This run uses the IHP SG13G2 PDK with a modified .lib file. The gates' delay, capacitance and power values were changed, so the results differ from those of the original IHP SG13G2. The other PDK files (.lef, .gds, wire RC) are unchanged.

[src/rtl/alu_exec_unit.sv]
// Execution unit: single-cycle ALU ops, iterative shift-add MUL, optional DIV.
// Define ALU_DIV_EN to build the restoring divider for opcode 13.
module alu_exec_unit #(
  parameter int WIDTH = 8
) (
  input  logic               clock,
  input  logic               reset,
  input  logic               enAlu,
  input  logic [3:0]         opcode,
  input  logic [WIDTH-1:0]   opA,
  input  logic [WIDTH-1:0]   opB,
  output logic [2*WIDTH-1:0] result,
  output logic               zero,
  output logic               carry,
  output logic               err,
  output logic               busy,
  output logic               done
);

  localparam int RW = 2 * WIDTH;
  localparam logic [3:0] LAST = 4'(WIDTH);

  typedef enum logic [1:0] {
    S_IDLE,
    S_EXEC,
    S_MUL,
    S_DIV
  } state_e;

  state_e            state_q, state_d;
  logic [3:0]        op_q, op_d;
  logic [WIDTH-1:0]  a_q, a_d;
  logic [WIDTH-1:0]  b_q, b_d;
  logic [RW-1:0]     acc_q, acc_d;
  logic [RW-1:0]     mc_q, mc_d;
  logic [3:0]        cnt_q, cnt_d;
  logic [RW-1:0]     result_q, result_d;
  logic              zero_q, zero_d;
  logic              carry_q, carry_d;
  logic              err_q, err_d;
  logic              done_q, done_d;

  logic [WIDTH:0]    add_w, sub_w, shl_w;
  logic [WIDTH-1:0]  alu_n;
  logic [RW-1:0]     alu_res;
  logic              alu_c, alu_e;

  assign add_w = {1'b0, a_q} + {1'b0, b_q};
  assign sub_w = {1'b0, a_q} - {1'b0, b_q};
  assign shl_w = {1'b0, a_q} << b_q[2:0];

`ifdef ALU_DIV_EN
  logic [RW:0]      div_t;
  logic [WIDTH:0]   div_r;
  logic [WIDTH:0]   div_s;
  logic [RW-1:0]    div_nx;

  // One restoring step on the packed {remainder, quotient} accumulator
  assign div_t  = {acc_q, 1'b0};
  assign div_r  = div_t[RW:WIDTH];
  assign div_s  = div_r - {1'b0, b_q};
  assign div_nx = div_s[WIDTH] ? div_t[RW-1:0]
                               : {div_s[WIDTH-1:0], div_t[WIDTH-1:1], 1'b1};
`endif

  always_comb begin
    alu_n = '0;
    alu_c = 1'b0;
    alu_e = 1'b0;
    alu_res = '0;
    case (op_q)
      4'd0:  {alu_c, alu_n} = add_w;
      4'd1:  {alu_c, alu_n} = sub_w;
      4'd2:  alu_n = a_q & b_q;
      4'd3:  alu_n = a_q | b_q;
      4'd4:  alu_n = ~a_q;
      4'd5:  alu_n = a_q ^ b_q;
      4'd6:  {alu_c, alu_n} = shl_w;
      4'd7:  alu_n = -a_q;
      4'd8:  alu_n = a_q >> b_q[2:0];
      4'd9:  alu_n = ~(a_q & b_q);
      4'd10: alu_n = ~(a_q | b_q);
      4'd11: alu_n = ~(a_q ^ b_q);
`ifdef ALU_DIV_EN
      4'd13: alu_e = 1'b1;
`endif
      default: alu_e = 1'b1;
    endcase
    alu_res = {{WIDTH{1'b0}}, alu_n};
`ifdef ALU_DIV_EN
    // Only a zero divisor reaches the single-cycle path for opcode 13
    if (op_q == 4'd13) alu_res = '1;
`endif
  end

  always_comb begin
    state_d  = state_q;
    op_d     = op_q;
    a_d      = a_q;
    b_d      = b_q;
    acc_d    = acc_q;
    mc_d     = mc_q;
    cnt_d    = cnt_q;
    result_d = result_q;
    zero_d   = zero_q;
    carry_d  = carry_q;
    err_d    = err_q;
    done_d   = 1'b0;
    unique case (state_q)
      S_IDLE: begin
        if (enAlu) begin
          op_d    = opcode;
          a_d     = opA;
          b_d     = opB;
          acc_d   = '0;
          mc_d    = {{WIDTH{1'b0}}, opA};
          cnt_d   = '0;
          state_d = S_EXEC;
          if (opcode == 4'd12) state_d = S_MUL;
`ifdef ALU_DIV_EN
          if (opcode == 4'd13 && opB != '0) begin
            state_d = S_DIV;
            acc_d   = {{WIDTH{1'b0}}, opA};
          end
`endif
        end
      end
      S_EXEC: begin
        result_d = alu_res;
        zero_d   = (alu_res == '0);
        carry_d  = alu_c;
        err_d    = alu_e;
        done_d   = 1'b1;
        state_d  = S_IDLE;
      end
      S_MUL: begin
        if (cnt_q == LAST) begin
          result_d = acc_q;
          zero_d   = (acc_q == '0);
          carry_d  = 1'b0;
          err_d    = 1'b0;
          done_d   = 1'b1;
          state_d  = S_IDLE;
        end else begin
          if (b_q[0]) acc_d = acc_q + mc_q;
          mc_d  = mc_q << 1;
          b_d   = b_q >> 1;
          cnt_d = cnt_q + 4'd1;
        end
      end
      S_DIV: begin
`ifdef ALU_DIV_EN
        if (cnt_q == LAST) begin
          result_d = acc_q;
          zero_d   = (acc_q == '0);
          carry_d  = 1'b0;
          err_d    = 1'b0;
          done_d   = 1'b1;
          state_d  = S_IDLE;
        end else begin
          acc_d = div_nx;
          cnt_d = cnt_q + 4'd1;
        end
`else
        state_d = S_IDLE;
`endif
      end
      default: state_d = S_IDLE;
    endcase
  end

  always_ff @(posedge clock or posedge reset) begin
    if (reset) begin
      state_q  <= S_IDLE;
      op_q     <= '0;
      a_q      <= '0;
      b_q      <= '0;
      acc_q    <= '0;
      mc_q     <= '0;
      cnt_q    <= '0;
      result_q <= '0;
      zero_q   <= 1'b0;
      carry_q  <= 1'b0;
      err_q    <= 1'b0;
      done_q   <= 1'b0;
    end else begin
      state_q  <= state_d;
      op_q     <= op_d;
      a_q      <= a_d;
      b_q      <= b_d;
      acc_q    <= acc_d;
      mc_q     <= mc_d;
      cnt_q    <= cnt_d;
      result_q <= result_d;
      zero_q   <= zero_d;
      carry_q  <= carry_d;
      err_q    <= err_d;
      done_q   <= done_d;
    end
  end

  assign result = result_q;
  assign zero   = zero_q;
  assign carry  = carry_q;
  assign err    = err_q;
  assign done   = done_q;
  assign busy   = (state_q != S_IDLE);

endmodule

[config.mk]
export PLATFORM = ihp-sg13g2
export DESIGN_NAME = alu_exec_unit
export DESIGN_NICKNAME = d
export VERILOG_FILES = /design/src/rtl/alu_exec_unit.sv
export SDC_FILE = /design/constraint.sdc
export NUM_CORES = 1
export LEC_CHECK = 0
export ABC_AREA = 0
export CAP_MARGIN = 20
export CORE_MARGIN = 20
export CORE_UTILIZATION = 52
export DETAILED_ROUTE_END_ITERATION = 10
export DONT_BUFFER_PORTS = 1
export LIB_FILES = /design/modified/sg13g2_stdcell_typ_1p20V_25C.lib
export PLACE_DENSITY = 0.74
export SYNTH_ARGS = -nofsm -noshare
export SYNTH_HDL_FRONTEND = slang
export SYNTH_SLANG_ARGS = --single-unit
[constraint.sdc]
create_clock -name clock -period 2 [get_ports clock]
set_input_delay 0.1 -clock clock [delete_from_list [all_inputs] [get_ports clock]]
set_output_delay 0.1 -clock clock [all_outputs]
set_load 0.1 [all_outputs]
[ihp-sg13g2_excerpts/config.mk]
# From ihp-sg13g2/config.mk (excerpt)
# The design's config.mk overrides what is set with ?=.
export DONT_USE_CELLS += \
sg13g2_lgcp_1 \
sg13g2_sighold \
sg13g2_slgcp_1 \
sg13g2_dfrbp_2
export IO_PLACER_V ?= Metal2
export IO_PLACER_H ?= Metal3
export MIN_ROUTING_LAYER    ?= Metal2
export MAX_ROUTING_LAYER    ?= Metal5
[ihp-sg13g2_excerpts/tech.lef]
# From ihp-sg13g2/lef/sg13g2_tech.lef (excerpt)
LAYER Metal1
  TYPE ROUTING ;
  DIRECTION HORIZONTAL ;
  PITCH 0.42 ;
  WIDTH 0.16 ;
END Metal1
LAYER Metal2
  TYPE ROUTING ;
  DIRECTION VERTICAL ;
  PITCH 0.48 ;
  WIDTH 0.20 ;
END Metal2
LAYER Metal3
  TYPE ROUTING ;
  DIRECTION HORIZONTAL ;
  PITCH 0.42 ;
  WIDTH 0.20 ;
END Metal3
LAYER Metal4
  TYPE ROUTING ;
  DIRECTION VERTICAL ;
  PITCH 0.48 ;
  WIDTH 0.20 ;
END Metal4
LAYER Metal5
  TYPE ROUTING ;
  DIRECTION HORIZONTAL ;
  PITCH 0.42 ;
  WIDTH 0.20 ;
END Metal5
# From ihp-sg13g2/lef/sg13g2_stdcell.lef (excerpt)
SITE CoreSite
  CLASS CORE ;
  SIZE 0.48 BY 3.78 ;
END CoreSite
[ihp-sg13g2_excerpts/setRC.tcl]
# From ihp-sg13g2/setRC.tcl (excerpt)
# kohm/um and pF/um, for estimates until the routed wires are extracted.
set_layer_rc -layer Metal2 -resistance 2.53519E-03 -capacitance 1.69121E-04
set_layer_rc -layer Metal3 -resistance 1.54329E-03 -capacitance 1.82832E-04
set_layer_rc -layer Metal4 -resistance 6.31424E-04 -capacitance 1.66454E-04
set_layer_rc -layer Metal5 -resistance 6.84051E-04 -capacitance 8.57431E-05
set_wire_rc -signal -resistance 2.07259E-03 -capacitance 1.73072E-04
set_wire_rc -clock -resistance 2.48603E-03 -capacitance 1.44812E-04
[ihp-sg13g2_excerpts/modified/cells.lib]
/* Modified .lib (not the original IHP SG13G2 values) */
/* An excerpt, not the whole library; the values are the modified ones that the flow read. Cells:
   for some kinds of gate, the type with the most instances after synthesis of run 1. Some cells of
   the worst setup path after synthesis of run 1 are included. Delay tables are given for some arcs
   of that path, cut to the rows and columns near its slews and loads. Where several tables fit an
   arc's edges, the slowest sets its delay; tables that set no delay on this path are left out.
   Further tables are examples, with their first few index points only. Other cells, attributes and
   tables are omitted. */
/* /design/modified/sg13g2_stdcell_typ_1p20V_25C.lib (modified) */
library (sg13g2_stdcell_typ_1p20V_25C) {
  delay_model : table_lookup;
  capacitive_load_unit (1,pf);
  leakage_power_unit : "1pW";
  time_unit : "1ns";
  voltage_unit : "1V";
  nom_voltage : 1.2;
  power_lut_template (POWER_7x7ds1) {
    variable_1 : input_transition_time;
    variable_2 : total_output_net_capacitance;
  }
  lu_table_template (TIMING_DELAY_7x7ds1) {
    variable_1 : input_net_transition;
    variable_2 : total_output_net_capacitance;
  }
  power_lut_template (passive_POWER_7x1ds1) {
    variable_1 : input_transition_time;
  }
  cell (sg13g2_a21oi_1) {
    area : 9.072;
    cell_leakage_power : 70.9757;
    pin (Y) {
      direction : "output";
      function : "!((A1*A2)+B1)";
    }
    pin (A1) {
      direction : "input";
      capacitance : 0.00259197;
    }
    pin (A2) {
      direction : "input";
      capacitance : 0.00262256;
    }
    pin (B1) {
      direction : "input";
      capacitance : 0.00247533;
    }
  }
  cell (sg13g2_a221oi_1) {
    area : 14.5152;
    pin (Y) {
      direction : "output";
      function : "!((A1*A2)+(B1*B2)+C1)";
      timing () {
        related_pin : "C1";
        timing_sense : negative_unate;
        timing_type : combinational;
        when : "(!A1 * !A2 * B1 * !B2)";
        cell_rise (TIMING_DELAY_7x7ds1) {
          index_1 ("0.0186, 0.0966, 0.174");
          index_2 ("0.001, 0.0234");
          values ( \
            "0.0620521, 0.232443", \
            "0.0910181, 0.265384", \
            "0.111478, 0.298092" \
          );
        }
      }
    }
    pin (A1) {
      direction : "input";
      capacitance : 0.00255123;
    }
    pin (A2) {
      direction : "input";
      capacitance : 0.00258212;
    }
    pin (B1) {
      direction : "input";
      capacitance : 0.0025151;
    }
    pin (B2) {
      direction : "input";
      capacitance : 0.00259771;
    }
    pin (C1) {
      direction : "input";
      capacitance : 0.00245607;
    }
  }
  cell (sg13g2_and2_1) {
    area : 9.072;
    cell_leakage_power : 107.336;
    pin (X) {
      direction : "output";
      function : "(A*B)";
      timing () {
        related_pin : "A";
        timing_sense : positive_unate;
        timing_type : combinational;
        cell_rise (TIMING_DELAY_7x7ds1) {
          index_1 ("0.0186, 0.0966, 0.174");
          index_2 ("0.001, 0.0234");
          values ( \
            "0.0702754, 0.143187", \
            "0.104396, 0.17834", \
            "0.126788, 0.201607" \
          );
        }
      }
    }
    pin (A) {
      direction : "input";
      capacitance : 0.00205947;
    }
    pin (B) {
      direction : "input";
      capacitance : 0.00205426;
    }
  }
  cell (sg13g2_buf_1) {
    area : 7.2576;
    cell_leakage_power : 118.039;
    pin (X) {
      direction : "output";
      function : "A";
    }
    pin (A) {
      direction : "input";
      capacitance : 0.00230866;
    }
  }
  cell (sg13g2_buf_16) {
    area : 45.36;
    pin (X) {
      direction : "output";
      function : "A";
      timing () {
        related_pin : "A";
        timing_sense : positive_unate;
        timing_type : combinational;
        cell_rise (TIMING_DELAY_7x7ds1) {
          index_1 ("0.0186, 0.0966, 0.174");
          index_2 ("0.001, 0.3744, 0.624");
          values ( \
            "0.0660441, 0.153332, 0.205324", \
            "0.11046, 0.199156, 0.251038", \
            "0.139271, 0.230345, 0.281998" \
          );
        }
      }
    }
    pin (A) {
      direction : "input";
      capacitance : 0.0173909;
    }
  }
  cell (sg13g2_dfrbpq_1) {
    area : 48.9888;
    cell_leakage_power : 428.833;
    pin (Q) {
      direction : "output";
      function : "IQ";
      timing () {
        related_pin : "CLK";
        timing_sense : non_unate;
        timing_type : rising_edge;
        cell_rise (TIMING_DELAY_7x7ds1) {
          index_1 ("0.0186, 0.0966");
          index_2 ("0.0234, 0.039");
          values ( \
            "0.290238, 0.346982", \
            "0.34021, 0.397106" \
          );
        }
      }
    }
    pin (CLK) {
      direction : "input";
      capacitance : 0.00240962;
      internal_power () {
        rise_power (passive_POWER_7x1ds1) {
          index_1 ("0.0186, 0.0966");
          values ( \
            "0.0142504, 0.013752" \
          );
        }
      }
    }
    pin (D) {
      direction : "input";
      capacitance : 0.00123507;
    }
    pin (RESET_B) {
      direction : "input";
      capacitance : 0.00442539;
    }
    ff (IQ,IQN) {
      clear : "RESET_B'";
      clocked_on : "CLK";
      next_state : "D";
    }
  }
  cell (sg13g2_inv_1) {
    area : 5.4432;
    cell_leakage_power : 40.322;
    pin (Y) {
      direction : "output";
      function : "!(A)";
      timing () {
        related_pin : "A";
        timing_sense : negative_unate;
        timing_type : combinational;
        cell_rise (TIMING_DELAY_7x7ds1) {
          index_1 ("0.0186, 0.0966");
          index_2 ("0.001, 0.0234");
          values ( \
            "0.0158348, 0.0653706", \
            "0.0306717, 0.0980818" \
          );
        }
      }
    }
    pin (A) {
      direction : "input";
      capacitance : 0.00220794;
    }
  }
  cell (sg13g2_mux2_1) {
    area : 18.144;
    cell_leakage_power : 211.852;
    pin (X) {
      direction : "output";
      function : "(!S*A0)+(S*A1)";
      timing () {
        related_pin : "A1";
        timing_sense : positive_unate;
        timing_type : combinational;
        cell_fall (TIMING_DELAY_7x7ds1) {
          index_1 ("0.0186, 0.0966, 0.174");
          index_2 ("0.001, 0.0234, 0.039");
          values ( \
            "0.119302, 0.211275, 0.257421", \
            "0.15827, 0.251458, 0.297843", \
            "0.18782, 0.283621, 0.330345" \
          );
        }
      }
    }
    pin (A0) {
      direction : "input";
      capacitance : 0.00278055;
    }
    pin (A1) {
      direction : "input";
      capacitance : 0.00288461;
    }
    pin (S) {
      direction : "input";
      capacitance : 0.00505031;
    }
  }
  cell (sg13g2_nand2_1) {
    area : 7.2576;
    cell_leakage_power : 72.3086;
    pin (Y) {
      direction : "output";
      function : "!(A*B)";
      internal_power () {
        related_pin : "B";
        rise_power (POWER_7x7ds1) {
          index_1 ("0.0186, 0.0966, 0.174");
          index_2 ("0.001, 0.0234");
          values ( \
            "0.00164961, 0.00177438", \
            "0.0015206, 0.00165926", \
            "0.00161898, 0.00160711" \
          );
        }
      }
    }
    pin (A) {
      direction : "input";
      capacitance : 0.00251076;
    }
    pin (B) {
      direction : "input";
      capacitance : 0.00259096;
    }
  }
  cell (sg13g2_nand4_1) {
    area : 10.8864;
    pin (Y) {
      direction : "output";
      function : "!(A*B*C*D)";
      timing () {
        related_pin : "A";
        timing_sense : negative_unate;
        timing_type : combinational;
        cell_fall (TIMING_DELAY_7x7ds1) {
          index_1 ("0.0186, 0.0966, 0.174");
          index_2 ("0.001, 0.0234");
          values ( \
            "0.0542851, 0.2244", \
            "0.0791196, 0.256026", \
            "0.0966178, 0.287608" \
          );
        }
      }
    }
    pin (A) {
      direction : "input";
      capacitance : 0.0024978;
    }
    pin (B) {
      direction : "input";
      capacitance : 0.002619;
    }
    pin (C) {
      direction : "input";
      capacitance : 0.00263529;
    }
    pin (D) {
      direction : "input";
      capacitance : 0.00260943;
    }
  }
  cell (sg13g2_nor2_1) {
    area : 7.2576;
    cell_leakage_power : 45.6079;
    pin (Y) {
      direction : "output";
      function : "!(A+B)";
    }
    pin (A) {
      direction : "input";
      capacitance : 0.00264539;
    }
    pin (B) {
      direction : "input";
      capacitance : 0.00253958;
    }
  }
  cell (sg13g2_nor3_1) {
    area : 9.072;
    pin (Y) {
      direction : "output";
      function : "!(A+B+C)";
      timing () {
        related_pin : "A";
        timing_sense : negative_unate;
        timing_type : combinational;
        cell_rise (TIMING_DELAY_7x7ds1) {
          index_1 ("0.0186, 0.0966, 0.174, 0.3294");
          index_2 ("0.001, 0.0234");
          values ( \
            "0.0752313, 0.27009", \
            "0.100293, 0.296924", \
            "0.115514, 0.318189", \
            "0.135856, 0.35674" \
          );
        }
      }
    }
    pin (A) {
      direction : "input";
      capacitance : 0.00261955;
    }
    pin (B) {
      direction : "input";
      capacitance : 0.00262937;
    }
    pin (C) {
      direction : "input";
      capacitance : 0.00252192;
    }
  }
  cell (sg13g2_o21ai_1) {
    area : 9.072;
    cell_leakage_power : 129.173;
    pin (Y) {
      direction : "output";
      function : "!((A1+A2)*B1)";
      timing () {
        related_pin : "A2";
        timing_sense : negative_unate;
        timing_type : combinational;
        cell_rise (TIMING_DELAY_7x7ds1) {
          index_1 ("0.0186, 0.0966");
          index_2 ("0.001, 0.0234");
          values ( \
            "0.043278, 0.160109", \
            "0.0650441, 0.186474" \
          );
        }
      }
      internal_power () {
        related_pin : "B1";
        rise_power (POWER_7x7ds1) {
          index_1 ("0.0186, 0.0966, 0.174");
          index_2 ("0.001, 0.0234, 0.039");
          values ( \
            "0.0021922, 0.00285698, 0.00284711", \
            "0.00199367, 0.00255146, 0.0026019", \
            "0.00218561, 0.00236421, 0.00254071" \
          );
        }
      }
    }
    pin (A1) {
      direction : "input";
      capacitance : 0.00306811;
    }
    pin (A2) {
      direction : "input";
      capacitance : 0.00303995;
    }
    pin (B1) {
      direction : "input";
      capacitance : 0.00292076;
    }
  }
  cell (sg13g2_or2_1) {
    area : 9.072;
    cell_leakage_power : 64.3412;
    pin (X) {
      direction : "output";
      function : "(A+B)";
      timing () {
        related_pin : "A";
        timing_sense : positive_unate;
        timing_type : combinational;
        cell_rise (TIMING_DELAY_7x7ds1) {
          index_1 ("0.0186, 0.0966, 0.174");
          index_2 ("0.001, 0.0234, 0.039");
          values ( \
            "0.0614397, 0.133352, 0.180694", \
            "0.101948, 0.174431, 0.22183", \
            "0.128072, 0.201502, 0.248857" \
          );
        }
      }
    }
    pin (A) {
      direction : "input";
      capacitance : 0.00209844;
    }
    pin (B) {
      direction : "input";
      capacitance : 0.00195255;
    }
  }
  cell (sg13g2_xnor2_1) {
    area : 14.5152;
    cell_leakage_power : 175.29;
    pin (Y) {
      direction : "output";
      function : "!(A^B)";
      timing () {
        related_pin : "A";
        timing_sense : non_unate;
        timing_type : combinational;
        cell_rise (TIMING_DELAY_7x7ds1) {
          index_1 ("0.0186, 0.0966");
          index_2 ("0.001, 0.0234, 0.039");
          values ( \
            "0.0543961, 0.186415, 0.276347", \
            "0.0819378, 0.218583, 0.308879" \
          );
        }
      }
    }
    pin (A) {
      direction : "input";
      capacitance : 0.00449743;
    }
    pin (B) {
      direction : "input";
      capacitance : 0.00407065;
    }
  }
}
Results with the modified .lib:
* Use of the excerpt's cells after synthesis of run 1 *
instances and area
  library cell      count  area of all instances (µm²)
  o21ai_1           117    1061.4
  nand2_1           88     638.7
  dfrbpq_1          78     3821.1
  nor2_1            70     508.0
  a21oi_1           56     508.0
  inv_1             47     255.8
  buf_1             43     312.1
  a221oi_1          33     479.0
  nor3_1            28     254.0
  and2_1            27     244.9
  xnor2_1           22     319.3
  mux2_1            17     308.4
  nand4_1           13     141.5
  or2_1             9      81.6
  buf_16            1      45.4
  other types (24)  267    3152.5
  total             916    12132.0

* Worst setup path after synthesis of run 1, arc by arc *
No wires, ideal clock.

start of the path
  path type = reg-to-reg
  clock arrival at the launching flip-flop = 0.0000 ns

arc by arc
  library cell  arc       edges         input transition (ns)  fanout  load (pF)  arc delay (ns)
  dfrbpq_1      CLK -> Q  rise -> rise  0.0000                 3       0.0280     0.2949
  buf_16        A -> X    rise -> rise  0.1590                 10      0.0666     0.1496
  mux2_1        S -> X    rise -> fall  0.0431                 2       0.0056     0.2000
  mux2_1        A1 -> X   fall -> fall  0.0526                 2       0.0052     0.1536
  a22oi_1       A2 -> Y   fall -> rise  0.0518                 1       0.0027     0.0859
  nand3_1       C -> Y    rise -> fall  0.0689                 1       0.0024     0.0782
  a221oi_1      C1 -> Y   fall -> rise  0.0506                 1       0.0025     0.0856
  nand4_1       A -> Y    rise -> fall  0.1073                 2       0.0055     0.1177
  nor3_1        A -> Y    fall -> rise  0.1038                 1       0.0027     0.1167
  nand4_1       B -> Y    rise -> fall  0.0767                 1       0.0029     0.1005
  o21ai_1       A2 -> Y   fall -> rise  0.0839                 1       0.0012     0.0627

at the end point
  arrival = 1.4454 ns
  data required time = 1.8383 ns
  setup slack = 0.3929 ns

Results with the modified .lib:
==> results of run 1 <==
layout by cell type (no fill, tap or decap), drive strengths merged, types with 13 or more instances in the layout:
| cell | instances |
|---|---|
| buf | 159 |
| o21ai | 117 |
| nand2 | 89 |
| dfrbpq | 78 |
| nor2 | 71 |
| nand3 | 64 |
| a21oi | 58 |
| inv | 49 |
| a221oi | 33 |
| nor3 | 29 |
| and2 | 28 |
| nand2b | 25 |
| a22oi | 24 |
| dlygate4sd3 | 24 |
| xnor2 | 22 |
| a21o | 18 |
| mux2 | 17 |
| nor4 | 15 |
| nand4 | 13 |
worst max-delay path by stage:
| stage | to | start |
|---|---|---|
| floorplan | zero | b_q[0] |
| global placement | result[6] | b_q[1] |
| detailed placement | zero | b_q[0] |
| CTS | zero | b_q[0] |
| global route | result[7] | op_q[2] |
| finish | result[7] | op_q[2] |
metrics by stage:
step / utilization / area (µm²)
CTS: 0.596 / 13400
global route: 0.596 / 13400
global placement: 0.544 / 12200
finish: 0.596 / 13400
detailed placement: 0.544 / 12200
floorplan: - / 12100
kinds of logic after synthesis:
| logic type | count (synthesis) | synth area share |
|---|---|---|
| compound gates | 250 | 0.212 |
| flops | 78 | 0.315 |
| simple gates | 388 | 0.285 |
| xor+xnor | 30 | 0.0359 |
| mux | 23 | 0.0443 |
| buf+inv | 147 | 0.108 |
routing by layer:
layer,part of all wire,global-route usage,vias to the layer above
Metal5,0.0040,0,-
Metal4,0.060,0.00594,8
Metal3,0.48,0.176,287
Metal2,0.46,0.231,3170
Metal1,-,-,3454
sequential cells by signal, indices dropped and copies added, names as in the netlist:
register / count
zero: 1
op_q: 4
a_q: 8
cnt_q: 4
result: 16
carry: 1
done: 1
err: 1
mc_q: 16
state_q: 2
acc_q: 16
b_q: 8
what timing repair did:
action,CTS,global route
setup buffers,0,0
hold buffers,24,0
hold endpoints to repair,31,0
gates resized for setup,0,3
endpoints found under the setup margin,0,3
critical path, cell delays in order (launching register included):
cell and delay [ps]:
dfrbpq_1 390, buf_2 220, buf_1 180, nor2_1 100, and4_1 110, o21ai_1 100, nand3_1 80, nor2_1 70
o21ai_1 50, a221oi_1 140, nand4_1 140, a21o_1 130
cell type report:
cell class / instances / area (µm²) / area share
Inverter: 49 / 270 / 0.0202
Timing Repair Buffer: 164 / 1510 / 0.113
Multi-Input combinational cell: 691 / 7010 / 0.524
Sequential cell: 78 / 3820 / 0.286
Clock buffer: 19 / 767 / 0.0574
power by group:
| part | switching (mW) | internal, mW |
|---|---|---|
| Clock | 0.479 | 0.967 |
| Sequential | 0.201 | 3.12 |
| Combinational | 1.40 | 0.752 |
| Total | 2.08 | 4.84 |
==> results.md, run 1 <==
- Status: complete, but fails checks
- Failing checks: fanout limit
- Die height: 193 µm
- Worst setup path class: register to register
- Top post-synthesis cells by count: 117 x o21ai_1, 88 x nand2_1, 78 x dfrbpq_1
- Layout area overhead: 10.2%
- I/O Buffers: 0
- Pre-CTS WS: 117 ps
- Core footprint: 22400 µm²
- Hold crit path type: primary input to asynchronous set/reset pin
- First-pass GRT wire length: 43.7 mm
- Min Hold Slack: 78.8 ps
- Fill count: 1230
- R2R Path Start: op_q[2]
- Setup crit end kind: register
- Placer Congestion: 0.589
- Power Density: 518 nW/µm²
- Max-cap violations: 0
- Clk_skew: 11.3 ps
- DR WL Metal4: 1.68 mm
- ANT nets after route: 0
- Drt initial violations: 408
- Setup WS post-layout: 154 ps
- Power Total: 6.92 mW
- CTS Buffer Depth: 2
- Max-fanout violation count: 1
- Die area: 37200 µm²
- Tap Cells: 0
- Slew headroom: 0.778
- Setup total negative slack: 0 ps
- GR Overflow Total: 0
- Post-synth top flop: dfrbpq_1
- FF+latch count, synth: 78
- Sink Count: 78
- R2R setup slack: 150 ps
- Worst slew pin tran: 556 ps
- Final nets: 1024
- Leak pwr: 481 nW
- Worst-path clk slew: 30 ps
- IO Pins: 44
- Top-count cell post-synth: o21ai_1
- Die width: 193 µm
- Peak supply drop: 6580 µV
- Worst EP required: 2220 ps
- Initial Util: 0.541
- Area leader, netlist: dfrbpq_1
- Ys Warns: 1
- Drt wl/cell: 27.8 µm
- Cell area after synthesis: 12100 µm²
- Main area contributors after synthesis: dfrbpq_1 31%, o21ai_1 8.7%, nand2_1 5.3%
- WP data arrival: 2070 ps
- Slew Viols, Final: 0
- Root buf cell: buf_8
- DR vias/cell: 6.91
- Total Routing Usage GR: 0.102
- Final non-filler cell total: 1001
- DR pass1 iterations: 5
- Count of final setup violators: 0
- Vias in the first global route: 6796
- DR DRC count: 0
- Placed insts: 958
- Syn avg cell area: 13.2 µm²
- Fin crit period: 1850 ps
- Via count: 6919
- Final period utilization: 0.923
- R2R depth: 11
- Max Clk Rate: 542 MHz
- Cts bufs inserted: 17
- Worst skew pair latency: 370 ps
- Wl on Metal2: 12.7 mm
- Row count: 39
- Post-Route WL: 27.8 mm
- CTS tree: done
- Reg2reg end: result[7]
- Share of cells above drive strength 1: 0.0490
- Largest net degree at the start of global routing: 17
- Setup crit start kind: register
- Seq/Total Area, Yosys: 0.315
- Library cells used by synthesis: 39
- H-tree depth: 4
- Syn Inst Count: 916
- Ant diodes: 0
- Syn nets: 939
- Metal3 WL: 13.3 mm
- Antenna violations before repair: 0
- Post-DP HPWL: 22.0 mm
- Final hold vios: 0
- Synth top area share: 0.315
- RSZ-0062 raised after global routing: false
- CP Max Fanout: 8
Note: power is estimated with default switching activity, not from simulation.
==> run 2, diff against run 1 <==
--- a/config.mk
+++ b/config.mk
@@ -9,6 +9,7 @@
 export CAP_MARGIN = 20
 export CORE_MARGIN = 20
 export CORE_UTILIZATION = 52
+export CTS_BUF_LIST = sg13g2_buf_8
 export DETAILED_ROUTE_END_ITERATION = 10
 export DONT_BUFFER_PORTS = 1
 export LIB_FILES = /design/modified/sg13g2_stdcell_typ_1p20V_25C.lib
Results with the modified .lib:
==> run 2 against run 1 <==
The run still ends with fanout limit unresolved. First-iteration DRC count up 15%. Register-to-register slack about the same. Clock power fell by 40%. Maximum frequency up 0.14%. Final cell count down 0.40%. Critical path type unchanged. Largest cell class unchanged. Highest routed layer unchanged.
==> results.md, run 2 (synthesis gave the netlist of run 1 again) <==
- Count of final setup violators: 0
- Post-DP HPWL: 22.0 mm
- Root buf cell: buf_8
- Largest net degree at the start of global routing: 17
- Die height: 193 µm
- Antenna violations before repair: 0
- Worst EP required: 2140 ps
- Worst skew pair latency: 280 ps
- Ant diodes: 0
- Drt initial violations: 471
- Hold path start: opA[1]
- Final period utilization: 0.922
- Reg2reg end: result[7]
- Sequential power share: 0.525
- Core footprint: 22400 µm²
- Placer Congestion: 0.589
- Metal3 WL: 13.4 mm
- Initial Util: 0.541
- Tap Cells: 0
- Worst-path clk slew: 30 ps
- Clk_skew: 7.23 ps
- Final nets: 1020
- Drt wl/cell: 27.5 µm
- Sw power: 1.98 mW
- Vias in the first global route: 6766
- Status: complete, but fails checks
- WP data arrival: 1980 ps
- Core Util, Final: 0.578
- Fin crit period: 1840 ps
- Clock share of power: 0.137
- CTS tree: done
- DR vias/cell: 6.90
- First-pass GRT wire length: 43.4 mm
- Layout area overhead: 6.77%
- Most common cell after layout, fill and taps aside: buf_1
- Post-Route WL: 27.4 mm
- Total Routing Usage GR: 0.101
- DR WL Metal4: 1.63 mm
- Worst Hold End: mc_q[1]
- Share of cells above drive strength 1: 0.0471
- Combinational Power Share: 0.338
- Hold path depth: 3
- Setup total negative slack: 0 ps
- Setup crit end kind: register
- Slew Viols, Final: 0
- Failing checks: fanout limit
- Final hold vios: 0
- Leak pwr: 483 nW
- Wl on Metal2: 12.4 mm
- R2R Path Start: op_q[2]
- Power Density: 489 nW/µm²
- Most frequent cells in the layout: 124 x buf_1, 117 x o21ai_1, 88 x nand2_1
- CP Max Fanout: 8
- GR Overflow Total: 0
- Switching fraction of total power: 0.312
- DR DRC count: 0
- Row count: 39
- Internal: 4.36 mW
- ANT nets after route: 0
- Cts bufs inserted: 17
- Die width: 193 µm
- Power Total: 6.34 mW
- Peak supply drop: 4500 µV
- IO Pins: 44
- Worst setup path class: register to register
- Slew headroom: 0.778
- R2R setup slack: 160 ps
- H-tree depth: 4
- Sink Count: 78
- I/O Buffers: 0
- R2R depth: 11
- CTS Buffer Depth: 2
- Setup crit start kind: register
- DR pass1 iterations: 5
- Max-cap violations: 0
- RSZ-0062 raised after global routing: false
- Worst slew pin tran: 556 ps
- Hold crit path type: primary input to register
- Max-fanout violation count: 1
- Max Clk Rate: 543 MHz
- Die area: 37200 µm²
- Via count: 6884
run 2: cell count changes in the layout (fill, tap and decap cells not counted), sizes merged:
cell,delta
buf,-2
dlygate4sd3,-4
inv,+2
run 2: how the worst max path moves through the flow:
stage / from / end / slack (ps) / cells past startpoint
floorplan: b_q[0] / zero / 390 / 10
global placement: b_q[1] / result[6] / 160 / 10
detailed placement: b_q[0] / zero / 120 / 12
CTS: b_q[0] / zero / 90 / 12
global route: op_q[2] / result[7] / 20 / 11
finish: op_q[2] / result[7] / 160 / 11
run 2: worst max-delay path: stages (launching register included):
cell	delay, ps
dfrbpq_1	370
buf_2	220
buf_1	180
nor2_1	100
and4_1	110
o21ai_1	90
nand3_1	80
nor2_1	70
o21ai_1	50
a221oi_1	150
nand4_1	150
a21o_1	130
run 2: metrics by stage:
stage	hold WS [ps]	instance area (µm²)	instances	setup slack, ps
after floorplan	193	12100	916	393
after global placement	196	12200	958	161
after detailed placement	198	12200	958	117
after CTS	6.03	12900	997	92.0
after global routing	27.0	13000	997	19.2
final	25.1	13000	997	157
run 2: area by class of cell:
cell class                 instances  area, µm²
multi-input combinational        691       7010
clock inverter                     2       10.9
inverter                          49        270
clock buffer                      17        401
timing repair buffer             160       1440
sequential                        78       3820
fill                            1273       9480
run 2: metal layers:
| layer | GRT usage | vias to the layer above | share of wire |
|---|---|---|---|
| Metal1 | - | 3446 | - |
| Metal3 | 0.176 | 265 | 0.49 |
| Metal4 | 0.00545 | 5 | 0.059 |
| Metal5 | 0 | - | 0.00055 |
| Metal2 | 0.229 | 3168 | 0.45 |
run 2: timing repair:
item	CTS	global route
setup buffers	0	0
setup endpoints to repair	0	3
hold endpoints to repair	28	0
gates resized for setup	0	3
hold buffers	20	0
run 2: power by group through the flow:
stage	Clock, mW	Sequential [mW]	Combinational (mW)
after CTS	0.888	3.32	2.10
after global placement	0	3.34	2.05
after floorplan	0	3.55	1.41
after global routing	0.949	3.35	2.32
final	0.869	3.32	2.14
after detailed placement	0	3.34	2.07
==> run 3, diff against run 2 <==
==> constraint.sdc (replaced) <==
create_clock -name clock -period 2.2 [get_ports clock]
set_input_delay 0.11 -clock clock [delete_from_list [all_inputs] [get_ports clock]]
set_output_delay 0.11 -clock clock [all_outputs]
set_load 0.1 [all_outputs]
Results with the modified .lib:
==> run 3 against run 2 <==
The flow still finishes with violations (fanout limit). Sequential share of layout area rose by 0.78 points. Worst setup slack gained 88 ps. Via count increased by 0.81%. Final area is 2.7% lower. First-iteration DRC count is 2.1% higher. Maximum frequency shrank 5.7%. Critical path type unchanged. Critical endpoint unchanged. Largest power group unchanged. Highest routed layer unchanged.
==> results.md, run 3 (synthesis gave the netlist of run 1 again) <==
- Status: complete, but fails checks
- Failing checks: fanout limit
- Metal3 WL: 13.6 mm
- CP Max Fanout: 8
- ANT nets after route: 0
- Sink Count: 78
- WP data arrival: 2090 ps
- Setup total negative slack: 0 ps
- R2R setup slack: 240 ps
- Share of cells above drive strength 1: 0.0352
- Max-cap violations: 0
- Worst EP required: 2330 ps
- Die area: 37200 µm²
- Ant diodes: 0
- Hold crit path type: primary input to register
- Total Routing Usage GR: 0.103
- Antenna violations before repair: 0
- Peak supply drop: 6950 µV
- Placed insts: 929
- IO Pins: 44
- Wl on Metal2: 12.9 mm
- Post-DP HPWL: 22.2 mm
- Final non-filler cell total: 965
- Row count: 39
- DR DRC count: 0
- Root buf cell: buf_8
- Largest net degree at the start of global routing: 17
- RSZ-0062 raised after global routing: false
- Drt initial violations: 481
- Slew headroom: 0.746
- R2R Path Start: b_q[0]
- Worst setup path class: register to register
- Hold path depth: 3
- Max-fanout violation count: 1
- Final period utilization: 0.889
- Final Cell Area: 12600 µm²
- Fill count: 1291
- Worst slew pin tran: 637 ps
- Drt wl/cell: 29.2 µm
- Setup crit end kind: register
- R2R depth: 11
- First-pass GRT wire length: 44.0 mm
- GR Overflow Total: 0
- Most frequent cells in the layout: 117 x o21ai_1, 105 x buf_1, 88 x nand2_1
- CP startpoint: b_q[0]
- Via count: 6940
- Worst skew pair latency: 280 ps
- Setup crit start kind: register
- Cts bufs inserted: 17
- Most common cell after layout, fill and taps aside: o21ai_1
- Clk_skew: 8.70 ps
- Max Clk Rate: 511 MHz
- H-tree depth: 4
- Worst Hold End: mc_q[1]
- I/O Buffers: 0
- Die height: 193 µm
- Area used by multi-input combinational logic: 7000 µm²
- Fin crit period: 1960 ps
- Initial Util: 0.541
- Die width: 193 µm
- DR pass1 iterations: 5
- DR WL Metal4: 1.70 mm
- DR vias/cell: 7.19
- Core footprint: 22400 µm²
- Flip-flop and latch area: 3820 µm²
- Dpl cell area: 11900 µm²
- CTS Buffer Depth: 2
- Hold path start: opA[1]
- Slew Viols, Final: 0
- Placer Congestion: 0.538
- Reg2reg end: result[7]
- Leak pwr: 493 nW
- Tap Cells: 0
- Vias in the first global route: 6661
- Layout area overhead: 3.92%
- Power Density: 455 nW/µm²
- Worst-path clk slew: 40 ps
- Final hold vios: 0
- Post-Route WL: 28.2 mm
- Count of final setup violators: 0
- CTS tree: done
- Final nets: 988
-- run 3: area by class of cell --
type	instances	share of cell area
inverter	49	0.0214
timing repair buffer	128	0.0879
clock buffer	17	0.0318
sequential	78	0.303
clock inverter	2	0.000863
multi-input combinational	691	0.555
-- run 3: layer usage --
layer   vias to the layer above  share of wire  global-route usage
Metal2                     3267           0.46               0.241
Metal5                        -         0.0012                   0
Metal3                      291           0.48               0.175
Metal4                        6          0.060             0.00194
Metal1                     3376              -                   -
-- run 3: through the flow --
stage	setup WS (ps)	hold slack [ps]	power, mW	util
after detailed placement	294	209	4.88	0.531
after floorplan	593	203	4.51	-
after global routing	119	5.53	5.97	0.562
after global placement	312	208	4.86	0.531
final	245	17.8	5.74	0.562
after CTS	265	3.32	5.70	0.562
-- run 3: what timing repair did --
item / CTS / global route
hold buffers: 17 / 0
setup buffers: 0 / 0
gates resized for setup: 0 / 0
endpoints found under the hold margin: 25 / 0
-- run 3: worst max-delay path by stage --
stage                           end  slack (ps)
after floorplan                zero         590
after global placement    result[7]         310
after detailed placement  result[7]         290
after CTS                 result[7]         260
after global routing           zero         120
final                     result[7]         240
-- run 3: critical path, stage by stage, from the launching register on --
cell      delay, ps
dfrbpq_1        330
buf_8           160
buf_1           150
buf_1           180
mux4_1          320
a22oi_1          90
nand2_1          70
nor2_1           60
o21ai_1          50
a221oi_1        120
nand4_1         130
a21o_1          130
-- run 3: power breakdown --
| group | internal, mW | switching, mW | total (mW) |
|---|---|---|---|
| clock network | 0.446 | 0.363 | 0.809 |
| logic | 0.634 | 1.10 | 1.73 |
| registers | 2.84 | 0.358 | 3.19 |
